[config.mk]
export PLATFORM = asap7
export DESIGN_NAME = wb_regfile_sink
export DESIGN_NICKNAME = d
export VERILOG_FILES = /design/src/rtl/wb_regfile_sink.sv
export SDC_FILE = /design/constraint.sdc
export NUM_CORES = 1
export LEC_CHECK = 0
export BUFFER_PORTS_ARGS = -buffer_cell BUFx2_ASAP7_75t_R
export CORE_MARGIN = 1.2
export CORE_UTILIZATION = 50
export CORNER = TC
export DETAILED_ROUTE_END_ITERATION = 7
export GPL_ROUTABILITY_DRIVEN = 0
export GPL_TIMING_DRIVEN = 0
export PLACE_DENSITY = 0.79
export SLEW_MARGIN = 20
export SYNTH_ARGS = -nofsm -noshare
export SYNTH_HDL_FRONTEND = slang
export SYNTH_SLANG_ARGS = --single-unit
[constraint.sdc]
# times in ps, capacitances in fF
create_clock -name clk -period 502 [get_ports clk]
set_input_delay 75.3 -clock clk [delete_from_list [all_inputs] [get_ports clk]]
set_output_delay 75.3 -clock clk [all_outputs]
set_load 10 [all_outputs]
[src/rtl/wb_regfile_sink.sv]
// Writeback register file: 1-cycle registered reads with same-cycle write bypass, RAW scoreboard;
// enable=0 freezes all state (no other backpressure). Optional `R0_ZERO_EN hardwires register 0 to zero.
module wb_regfile_sink #(
  parameter int data_width = 32,
  parameter int reg_addr   = 3
) (
  input  logic                    clk,
  input  logic                    reset,
  input  logic                    enable,
  input  logic                    WRegEn_in,
  input  logic [reg_addr-1:0]     wReg1_in,
  input  logic [data_width-1:0]   wdata_in,
  input  logic [reg_addr-1:0]     rReg1,
  input  logic [reg_addr-1:0]     rReg2,
  input  logic                    issue_en,
  input  logic [reg_addr-1:0]     issue_reg,
  output logic [data_width-1:0]   rdata1,
  output logic [data_width-1:0]   rdata2,
  output logic                    busy1,
  output logic                    busy2,
  output logic                    hazard,
  output logic [2**reg_addr-1:0]  pending
);

  localparam int NREG = 2**reg_addr;

  logic [data_width-1:0] regs_q [NREG];
  logic [data_width-1:0] rdata1_q, rdata1_d;
  logic [data_width-1:0] rdata2_q, rdata2_d;
  logic [NREG-1:0]       pending_q, pending_d;
  logic                  wr_ok;
  logic                  iss_ok;
  logic                  byp1, byp2;

  always_comb begin
    wr_ok  = WRegEn_in;
    iss_ok = issue_en;
`ifdef R0_ZERO_EN
    // Register 0 never accepts data or becomes pending, so it can never bypass or stall.
    wr_ok  = WRegEn_in && (wReg1_in != '0);
    iss_ok = issue_en && (issue_reg != '0);
`endif
    byp1 = wr_ok && (wReg1_in == rReg1);
    byp2 = wr_ok && (wReg1_in == rReg2);
    rdata1_d = byp1 ? wdata_in : regs_q[rReg1];
    rdata2_d = byp2 ? wdata_in : regs_q[rReg2];

    // Clear before set: a same-cycle issue to the written register leaves it pending.
    pending_d = pending_q;
    if (WRegEn_in) pending_d[wReg1_in] = 1'b0;
    if (iss_ok)    pending_d[issue_reg] = 1'b1;
  end

  always_ff @(posedge clk or negedge reset) begin
    if (!reset) begin
      for (int i = 0; i < NREG; i++) regs_q[i] <= '0;
      rdata1_q  <= '0;
      rdata2_q  <= '0;
      pending_q <= '0;
    end else if (enable) begin
      if (wr_ok) regs_q[wReg1_in] <= wdata_in;
      rdata1_q  <= rdata1_d;
      rdata2_q  <= rdata2_d;
      pending_q <= pending_d;
    end
  end

  always_comb begin
    busy1  = pending_q[rReg1] && !(WRegEn_in && (wReg1_in == rReg1));
    busy2  = pending_q[rReg2] && !(WRegEn_in && (wReg1_in == rReg2));
    hazard = busy1 || busy2;
  end

  assign rdata1  = rdata1_q;
  assign rdata2  = rdata2_q;
  assign pending = pending_q;

endmodule

* Word-level counts from Yosys, hierarchy flattened
Cells that the tools add are included.
** Cells by class
- Magnitude comparators :: 10
- Eq/ne operators :: 2
- Mux-type cells :: 21
- Bitwise gates (word level) :: 6
- Reduce and logical (&&, ||, !) cells :: 11
** Operators with widths (count)
- $bwmux W256 :: 1
- $mux W32 :: 7
- $bmux W32 S3 :: 2
- $demux W32 S3 :: 1
- $lt A3 B4 Y1 const B :: 4
- $mux W8 :: 2
- $ge A4 B4 Y1 const B :: 3
- $not A3 Y4 :: 3
- $and A8 B8 Y8 :: 1
- $not A8 Y8 :: 1
- $or A8 B8 Y8 :: 1
- $logic_and A1 B1 Y1 :: 7
- $bmux W1 S3 :: 2
- $demux W1 S3 :: 2
- $eq A3 B3 Y1 :: 2
- $ge A3 B1 Y1 const B :: 2
- $lt A4 B1 Y1 const B :: 1
- $mux W1 :: 4
- $logic_not A1 Y1 :: 2
- $reduce_and A2 Y1 :: 1
- $logic_or A1 B1 Y1 :: 1
** Storage, ports and cells
- Flip-flop bits (word level) :: 328
- Logic and storage cells :: 61

* Longest topological paths before layout
Gate-level depths: netlist of the first run.
- Depth in word-level cells :: 9
- Depth in mapped cells :: 7
- Mapped depth without buffers :: 4

* Worst setup path after synthesis of the first run
Ideal clock, no wire load.
- Path type :: in2out
- Start :: input port rReg1[0]
- End :: output port hazard
- Arrival :: 287.6 ps
- Required time :: 426.7 ps
- Path slack :: 139.1 ps
- Cell stages on the path :: 6
- Cells stage by stage :: BUFx3 > BUFx2 > BUFx2 > OA211x2 > OR3x1 > AO32x1
** On the way
- Word-level cells in the longest chain between the ends :: 5
** Ends and longest elaborated chain
- from (decl) :: line 13 : input logic [reg_addr-1:0] rReg1,
- branches (longest 3 deep; another with $bmux W1 S3)
- $logic_and A1 B1 Y1 * :: line 69 : busy1 = pending_q[rReg1] && !(WRegEn_in && (wReg1_in == rReg1));
- $logic_or A1 B1 Y1 * :: line 71 : hazard = busy1 || busy2;
- to (decl) :: line 21 : output logic hazard,
Mark *: on every way between the ends. The select of a mux whose other input is x is not followed.

* Worst setup path after layout of the first run
- Start :: input port rReg2[0]
- End :: output port hazard
** On the way
- Word-level cells in the longest chain between the ends :: 5
** Ends and longest elaborated chain
- from (decl) :: line 14 : input logic [reg_addr-1:0] rReg2,
- branches (longest 3 deep; another with $bmux W1 S3)
- $logic_and A1 B1 Y1 * :: line 70 : busy2 = pending_q[rReg2] && !(WRegEn_in && (wReg1_in == rReg2));
- $logic_or A1 B1 Y1 * :: line 71
Marked as above.

==> summary.md, run 1 <==
| Metric | Value |
|---|---|
| Slew Limit Fails | `0` |
| Area of the multi-input gates | `139 um2` |
| DRT Wirelength | `9430 um` |
| Total inserted antenna cells | `0` |
| Largest area contributor in the netlist | `DFFASRHQNx1` |
| Ranking of synthesized cells by area | `DFFASRHQNx1 (44%), AO21x1 (9.9%), AND2x2 (7.1%), AO221x1 (6.5%), NAND2x1 (5.6%)` |
| Starting Density | `51.0%` |
| Final setup TNS | `0 ps` |
| Gr usage total | `15.8%` |
| Post-synthesis async set-or-reset flop share | `100%` |
| Most numerous cell in the Yosys netlist | `DFFASRHQNx1` |
| I/O Buffers | `88` |
| WL/cell | `3.50 um` |
| First-pass GRT wire length | `13100 um` |
| Final worst slack | `70.2 ps` |
| Area grow syn2layout | `12.5%` |
| DP Worst Slack | `78.7 ps` |
| Min cycle time layout | `432 ps` |
| Die width | `26.3 um` |
| Post-synth design cell area | `285 um2` |
| Power Density | `8110 nW/um2` |
| Yosys warning count | `1` |
| Clock Tree Buf Depth | `3` |
| Top FF cell, synth | `DFFASRHQNx1` |
| Filler cell count | `2937` |
| Reg2Reg Setup Slack | `300 ps` |
| Fin nets | `2555` |
| Critical Setup Path Class | `in -> out` |
| FF+latch count, synth | `328` |
| CTS H-tree depth | `1` |
| Largest net degree at the start of global routing | `85` |
| Worst Max-Slew Pin Slew | `131 ps` |
| Critical path launch point type | `input pin` |
| Run status | `finished clean` |
| Slew headroom | `59.0%` |
| Achievable Freq | `2.32 GHz` |
| Tot Pwr | `2600 uW` |
| Sequential element share of the synthesized area | `43.6%` |
| Count of final setup violators | `0` |
| Post-CTS setup buffers | `0` |
| Total area of sequential cells | `124 um2` |
| Clock latency on the worst-skew pair | `93 ps` |
| Leakage power | `0.210 uW` |
| Fin. Hold Viols | `0` |
| Clk sink count | `328` |
| Clock slew at reported path FFs | `17 ps` |
| GR Overflow Total | `0` |
| Via/cell ratio | `8.63` |
| CP Data Required Time | `427 ps` |
| DRT Pass-1 Iters | `5` |
| Clock skew | `8.06 ps` |
| Mapped Cells | `2065` |
| Full die area | `691 um2` |
| CTS tree | `built` |
| Num ports | `124` |
| Mean post-synth cell area | `0.138 um2` |
| 1st-iter DRT viols | `810` |
| Layout cell share with drive strength beyond 1 | `30.4%` |
| Antenna Nets Post-Route | `0` |
| Yosys cell types | `28` |
| Die Span Y | `26.3 um` |
| Post-CTS Resized | `0` |
| Core box area | `559 um2` |
| CTS root buf | `BUFx8` |
| Drc violations | `0` |
| Detailed Place HPWL | `6510 um` |
| Critical Path AT | `357 ps` |
| Hold_buf cts | `1` |
| Crit end category | `primary output` |
| FP Rows | `87` |
| Top post-synthesis cells by count | `DFFASRHQNx1 (328), AO21x1 (324), AND2x2 (231), NAND2x1 (183), NOR2x1 (178)` |
| Period utilization | `86.0%` |
| Vias in the first global route | `20200` |
| Peak supply drop | `0.00285 V` |
| Worst Hold Slack | `2.01 ps` |
| RSZ-0062 raised after global routing | `false` |
| Max Cap Viol | `0` |
| CTS Buf Count | `19` |
| Via Count | `23200` |
| Hold crit path type | `in -> async` |
| Synth top area share | `43.6%` |
| CP Max Fanout | `10` |
where the power goes:
group	switching, uW	internal [uW]	leakage (uW)	total [uW]
clock	287	314	0.0121	601
combinational	474	438	0.139	913
sequential	170	917	0.0593	1090
total	932	1670	0.210	2600
worst paths after layout:
check | start | endpoint | depth (start not counted)
setup / recovery | rReg2[0] | hazard | 9
hold / removal | reset | regs_q[207]$_DFFE_PN0P_ | 2
setup reg to reg | regs_q[153]$_DFFE_PN0P_ | rdata2[25]$_DFFE_PN0P_ | 4
hold reg to reg | rdata2[9]$_DFFE_PN0P_ | rdata2[9]$_DFFE_PN0P_ | 3
max in group asynchronous | reset | rdata1[7]$_DFFE_PN0P_ | 6
min in group clk | issue_reg[2] | pending[4]$_DFFE_PN0P_ | 2
worst max-delay path, cell delays in order:
cell and delay [ps]:
BUFx2 19, BUFx6f 22, INVx1 18, BUFx2 40, BUFx3 47, AO21x1 30, AOI221x1 20, AO32x1 41
BUFx2 37
registers in the layout, summed over array words and instances, names as in the netlist:
name and cells:
pending 8, rdata1 32, rdata2 32, regs_q 256
area by class of cell:
| class | count | area share (%) |
|---|---|---|
| tie cells | 328 | 4.47 |
| flip-flops and latches | 328 | 38.8 |
| inverters | 126 | 1.72 |
| repair buffers | 93 | 2.60 |
| multi-input cells | 1406 | 43.5 |
| plain buffers | 204 | 4.93 |
| clock inverters | 5 | 0.164 |
| clock buffers | 29 | 2.31 |
| well taps | 174 | 1.58 |
per-stage QoR:
stage	instances	instance area, um2	utilization, %
after CTS	2693	321	57.3
after global placement	2654	311	55.6
final	2693	321	57.3
after detailed placement	2658	313	55.9
after floorplan	2392	299	-
after global routing	2693	321	57.3
per-layer routing:
layer  global-route usage (%)  up-vias  wire length (um)
M7                      0.112        -                 6
M6                          0        2                 8
M5                       4.78       14               473
M4                       7.03      413              2020
M3                       31.4     2820              4370
M2                       34.5    12400              2560
M1                          -     7586                 -
logic make-up (layout without fill, tap and decap cells):
group           count (synthesis)  count (layout)  synth area share [%]
flops                         328             328                  43.6
simple gates                  639             639                  19.7
xor+xnor                       12              12                 0.675
other cells                     1             328                0.0153
compound gates                755             755                  28.6
buf+inv                       330             457                  7.48
cell usage in the layout (no fill, tap or decap), drive strengths merged, types with 4 or more instances in the layout:
master,synthesis,layout
XNOR2,6,6
NAND2,183,183
OR4,4,4
AO32,9,9
AND3,5,5
AO221,128,128
AOI21,56,56
BUF,204,326
AO21,324,324
OAI21,32,32
OA21,136,136
NOR2,178,178
OA211,36,36
AOI22,15,15
INV,126,131
TIEHI,1,328
OA22,18,18
OR3,34,34
DFFASRHQN,328,328
XOR2,6,6
AND2,231,231
Power figures use the tool's default switching activity.
==> inputs of run 2 (changes only) <==
--- a/config.mk
+++ b/config.mk
@@ -13,6 +13,7 @@
 export GPL_ROUTABILITY_DRIVEN = 0
 export GPL_TIMING_DRIVEN = 0
 export PLACE_DENSITY = 0.79
+export RECOVER_POWER = 100
 export SLEW_MARGIN = 20
 export SYNTH_ARGS = -nofsm -noshare
 export SYNTH_HDL_FRONTEND = slang
==> constraint.sdc (replaced) <==
# times in ps, capacitances in fF
create_clock -name clk -period 502 [get_ports clk]
set_input_delay 100.4 -clock clk [delete_from_list [all_inputs] [get_ports clk]]
set_output_delay 100.4 -clock clk [all_outputs]
set_load 10 [all_outputs]
==> run 2 against run 1 <==
Via count rose by 0.39%; cell area shrank 0.27%; largest cell class unchanged; maximum frequency fell by 11%; hold slack improved by 33 ps; non-clock buffer count is 1 lower; sequential cell count is the same.
==> summary.md, run 2 (synthesized netlist as in run 1, its figures left out) <==
| Metric | Value |
|---|---|
| Period utilization | `97.0% (+11 points)` |
| Detailed Place HPWL | `6510 um (unchanged)` |
| GR Overflow Total | `0 (unchanged)` |
| Post-CTS Resized | `0 (unchanged)` |
| Core box area | `559 um2 (unchanged)` |
| Fin. Hold Viols | `0 (unchanged)` |
| Drc violations | `0 (unchanged)` |
| Clock Tree Buf Depth | `3 (unchanged)` |
| CTS root buf | `BUFx8` |
| Commonest non-fill, non-tap cells in the layout | `DFFASRHQNx1 (328), TIEHIx1 (328), AO21x1 (324)` |
| Slew headroom | `13.9% (-45 points)` |
| Vias in the first global route | `20200 (-0.015%)` |
| Critical Path AT | `386 ps (+30 ps)` |
| DRT Pass-1 Iters | `5 (unchanged)` |
| Layout cell share with drive strength beyond 1 | `30.3% (about the same)` |
| Leakage power | `0.208 uW (-1.1%)` |
| Tot Pwr | `2600 uW (-0.11%)` |
| Filler cell count | `2951 (+0.48%)` |
| Gr usage total | `15.8% (unchanged)` |
| Min cycle time layout | `487 ps (+55.0 ps)` |
| FP Rows | `87 (unchanged)` |
| Die Span Y | `26.3 um (unchanged)` |
| CTS Buf Count | `19 (unchanged)` |
| Full die area | `691 um2 (unchanged)` |
| Count of final setup violators | `0 (unchanged)` |
| Max Cap Viol | `0 (unchanged)` |
| Largest net degree at the start of global routing | `85 (unchanged)` |
| Post-CTS setup buffers | `0 (unchanged)` |
| Starting Density | `51.0% (unchanged)` |
| Hold_buf cts | `0 (-1)` |
| Via Count | `23300 (+0.39%)` |
| Worst Hold Slack | `34.8 ps (+32.8 ps)` |
| DRT Wirelength | `9420 um (about the same)` |
| CTS H-tree depth | `1 (unchanged)` |
| Fin nets | `2554 (-0.039%)` |
| I/O Buffers | `88 (unchanged)` |
| Finished Cell Area | `320 um2 (-0.27%)` |
| Hold crit path type | `in -> reg` |
| Peak supply drop | `0.00284 V (-0.19%)` |
| Max reg flops | `256 (unchanged)` |
| CTS tree | `built` |
| Top reg by flops | `regs_q` |
| Critical Setup Path Class | `in -> out` |
| Via/cell ratio | `8.66 (+0.43%)` |
| RSZ-0062 raised after global routing | `false` |
| Slew Limit Fails | `0 (unchanged)` |
| First-pass GRT wire length | `13100 um (about the same)` |
| Clock skew | `8.32 ps (+0.257 ps)` |
| Die width | `26.3 um (unchanged)` |
| 1st-iter DRT viols | `816 (+0.74%)` |
| Area grow syn2layout | `12.2%` |
| Achievable Freq | `2.05 GHz (-11%)` |
| Clock slew at reported path FFs | `20 ps (+4 ps)` |
| WL/cell | `3.50 um (about the same)` |
| Run status | `finished clean` |
| Power Density | `8120 nW/um2 (+0.15%)` |
| CP Data Required Time | `402 ps (-25 ps)` |
| Area after DPL | `313 um2 (unchanged)` |
| Total inserted antenna cells | `0 (unchanged)` |
| Clk sink count | `328 (unchanged)` |
| Clock latency on the worst-skew pair | `93 ps (about the same)` |
| CP Max Fanout | `10 (unchanged)` |
| Crit end category | `primary output` |
| Antenna Nets Post-Route | `0 (unchanged)` |
| Critical path launch point type | `input pin` |
| Num ports | `124 (unchanged)` |
| Worst Max-Slew Pin Slew | `275 ps (+144 ps)` |
-- run 2: stage by stage --
stage / std cells / setup TNS (ps) / util (%) / setup WS [ps]
after global routing: 2692 / 0 / 57.2 / 12.8
after floorplan: 2392 / 0 / - / 88.9
after detailed placement: 2658 / 0 / 55.9 / 28.5
after global placement: 2654 / -61582 / 55.6 / -217
final: 2692 / 0 / 57.2 / 15.1
after CTS: 2692 / 0 / 57.3 / 27.6
-- run 2: worst paths after layout --
kind | start | to | slack (ps) | cells after the start
worst min register to register | rdata2[9]$_DFFE_PN0P_ | rdata2[9]$_DFFE_PN0P_ | 70 | 3
worst max register to register | regs_q[89]$_DFFE_PN0P_ | rdata1[25]$_DFFE_PN0P_ | 301 | 4
min in group asynchronous | reset | regs_q[207]$_DFFE_PN0P_ | 50 | 1
worst min-delay path | issue_reg[2] | pending[4]$_DFFE_PN0P_ | 35 | 2
worst max-delay path | rReg1[0] | hazard | 15 | 9
max in group asynchronous | reset | rdata1[7]$_DFFE_PN0P_ | 48 | 5
-- run 2: power by group --
group / leakage (uW) / switching [uW] / internal (uW)
logic: 0.137 / 474 / 437
clock network: 0.0121 / 286 / 314
registers: 0.0593 / 170 / 917
total: 0.208 / 930 / 1670
-- run 2: per-layer routing --
metal	global-route usage, %	wire [um]	up-vias
M2	34.5	2550	12400
M4	7.03	2010	430
M1	-	-	7584
M3	31.4	4350	2881
M5	4.78	486	20
M7	0.112	6	-
M6	0	18	2
-- run 2: layout make-up --
| class | instances | area (um2) | area share (%) |
|---|---|---|---|
| Multi-Input combinational cell | 1406 | 139 | 43.6 |
| Timing Repair Buffer | 92 | 7.80 | 2.44 |
| Buffer | 204 | 15.5 | 4.84 |
| Tap cell | 174 | 5.07 | 1.59 |
| Inverter | 126 | 5.51 | 1.72 |
| Clock inverter | 5 | 0.525 | 0.164 |
| Sequential cell | 328 | 124 | 38.9 |
| Tie cell | 328 | 14.3 | 4.48 |
| Clock buffer | 29 | 7.41 | 2.32 |
-- run 2: worst max-delay path: stages --
cell     delay (ps)
BUFx2            18
BUFx3            29
INVx1            23
BUFx3            34
BUFx2            52
AO21x1           33
AOI22x1          15
AO32x1           37
BUFx2            37
==> inputs of run 3 (changes only) <==
==> constraint.sdc (replaced) <==
# times in ps, capacitances in fF
create_clock -name clk -period 530 [get_ports clk]
set_input_delay 106 -clock clk [delete_from_list [all_inputs] [get_ports clk]]
set_output_delay 106 -clock clk [all_outputs]
set_load 10 [all_outputs]
==> run 3 against run 2 <==
Sequential share of layout area about the same; final cell count unchanged; sequential cell count unchanged; register-to-register slack improved by 28 ps; setup slack improved by 4.6 ps; combinational power decreased by 5.4%; non-clock buffer count unchanged; core utilization about the same; critical path depth unchanged; sequential power decreased by 6%; first-iteration DRC count unchanged; via count about the same; largest power group unchanged.
==> summary.md, run 3 (synthesized netlist as in run 1, its figures left out) <==
| Metric | Value |
|---|---|
| Run status | `finished clean` |
| WL/cell | `3.50 um (about the same)` |
| Count of final setup violators | `0 (unchanged)` |
| Clock skew | `8.31 ps (-0.00747 ps)` |
| Starting Density | `51.0% (unchanged)` |
| Antenna Nets Post-Route | `0 (unchanged)` |
| Slew headroom | `13.9% (about the same)` |
| Period utilization | `96.3%` |
| Achievable Freq | `1.96 GHz` |
| CP Max Fanout | `10 (unchanged)` |
| Full die area | `691 um2 (unchanged)` |
| CTS Buf Count | `19 (unchanged)` |
| HP Start | `issue_reg[2]` |
| Post-CTS Resized | `0 (unchanged)` |
| Min cycle time layout | `510 ps` |
| Final worst slack | `19.7 ps (+4.58 ps)` |
| Gr usage total | `15.8% (unchanged)` |
| Tot Pwr | `2460 uW (-5.3%)` |
| Fin nets | `2554 (unchanged)` |
| Crit end category | `primary output` |
| CTS tree | `built` |
| Logic pwr share | `35.0% (about the same)` |
| Worst Max-Slew Pin Slew | `275 ps (-0.0134 ps)` |
| Vias in the first global route | `20200 (unchanged)` |
| RSZ-0062 raised after global routing | `false` |
| First-pass GRT wire length | `13100 um (unchanged)` |
| FP Rows | `87 (unchanged)` |
| Reg-to-reg critical path startpoint | `regs_q[89]$_DFFE_PN0P_` |
| Via Count | `23300 (-0.017%)` |
| Core box area | `559 um2 (unchanged)` |
| 1st-iter DRT viols | `816 (unchanged)` |
| Commonest non-fill, non-tap cells in the layout | `DFFASRHQNx1 (328), TIEHIx1 (328), AO21x1 (324)` |
| DRT Pass-1 Iters | `5 (unchanged)` |
| Max Cap Viol | `0 (unchanged)` |
| Largest net degree at the start of global routing | `85 (unchanged)` |
| Detailed Place HPWL | `6510 um (unchanged)` |
| Power Internal | `1580 uW (-5.3%)` |
| Layout cell share with drive strength beyond 1 | `30.3% (unchanged)` |
| Peak supply drop | `0.00269 V (-5.3%)` |
| Crit path cell chain | `BUFx2 > BUFx2 > INVx1 > BUFx2 > BUFx3 > AO21x1 > AOI221x1 > AO32x1 > BUFx2` |
| Sw frac | `35.8% (about the same)` |
| Leakage power | `0.208 uW (about the same)` |
| Critical path launch point type | `input pin` |
| Hold crit path type | `in -> reg` |
| Clock power share | `23.1% (about the same)` |
| Fin. Hold Viols | `0 (unchanged)` |
| Worst path top cell family by delay | `buffers and inverters` |
| CP Data Required Time | `424 ps (+22 ps)` |
| Max reg flops | `256 (unchanged)` |
| Clock slew at reported path FFs | `20 ps (about the same)` |
| Top reg by flops | `regs_q` |
| Clk sink count | `328 (unchanged)` |
| Power Density | `7690 nW/um2 (-5.3%)` |
| Die Span Y | `26.3 um (unchanged)` |
| Worst path bufs/invs | `6 (unchanged)` |
| Via/cell ratio | `8.66 (about the same)` |
| Total inserted antenna cells | `0 (unchanged)` |
| DP Worst Slack | `45.3 ps (+16.8 ps)` |
| I/O Buffers | `88 (unchanged)` |
| Final setup TNS | `0 ps (unchanged)` |
| GR Overflow Total | `0 (unchanged)` |
| Slew Limit Fails | `0 (unchanged)` |
| Hold_buf cts | `0 (unchanged)` |
| CP most frequent cell | `BUFx2` |
| Slowest stage delay, CP | `46 ps (-5 ps)` |
| Area grow syn2layout | `12.2% (about the same)` |
| Die width | `26.3 um (unchanged)` |
| CP startpoint | `rReg2[0]` |
| CTS H-tree depth | `1 (unchanged)` |
| Clock Tree Buf Depth | `3 (unchanged)` |
| Clock latency on the worst-skew pair | `93 ps (about the same)` |
| CTS root buf | `BUFx8` |
| Post-CTS setup buffers | `0 (unchanged)` |
| Num ports | `124 (unchanged)` |
| Worst Hold Slack | `40.5 ps (+5.71 ps)` |
| Critical path's slowest cell | `BUFx3` |
| Seq pwr share | `41.9% (about the same)` |
| Critical Setup Path Class | `in -> out` |
| Critical Path AT | `404 ps (+18 ps)` |
| Drc violations | `0 (unchanged)` |
| Net Sw Power | `881 uW (-5.3%)` |
| DRT Wirelength | `9430 um (about the same)` |
[run 3: cell count changes in the layout (fill, tap and decap cells not counted)]
| cell | delta |
|---|---|
| BUFx2 | +1 |
| BUFx6f | -1 |
[run 3: power by group through the flow]
stage / Combinational [uW] / Clock [uW] / Sequential [uW]
finish: 862 / 568 / 1030
global route: 889 / 583 / 1040
detailed placement: 850 / 0 / 1040
floorplan: 720 / 0 / 1020
global placement: 835 / 0 / 1040
CTS: 853 / 563 / 1030
[run 3: final timing paths]
kind / to / slack, ps / cells past startpoint
max: hazard / 20 / 9
min: pending[4]$_DFFE_PN0P_ / 40 / 2
max reg2reg: rdata1[25]$_DFFE_PN0P_ / 329 / 4
min reg2reg: rdata2[9]$_DFFE_PN0P_ / 70 / 3
max in group asynchronous: rdata1[7]$_DFFE_PN0P_ / 70 / 5
min in group asynchronous: regs_q[207]$_DFFE_PN0P_ / 56 / 1
[run 3: layer usage]
metal  wire (um)  track usage (%)  up-vias
M1             -                -     7584
M2          2560             34.5    12400
M3          4350             31.4     2882
M4          2010             7.03      430
M5           485             4.78       20
M6            18                0        2
M7             6            0.112        -
[run 3: per-stage QoR]
stage	area, um2	std cells	util [%]
2_1_floorplan	299	2392	-
3_3_place_gp	311	2654	55.6
3_5_place_dp	313	2658	55.9
4_1_cts	321	2692	57.3
5_1_grt	320	2692	57.2
6_report	320	2692	57.2
[run 3: cell type report]
class / count / area, um2
fillers: 2951 / 240
multi-input cells: 1406 / 139
flip-flops and latches: 328 / 124
plain buffers: 204 / 15.4
tie cells: 328 / 14.3
repair buffers: 92 / 7.80
clock buffers: 29 / 7.41
inverters: 126 / 5.51
well taps: 174 / 5.07
clock inverters: 5 / 0.525
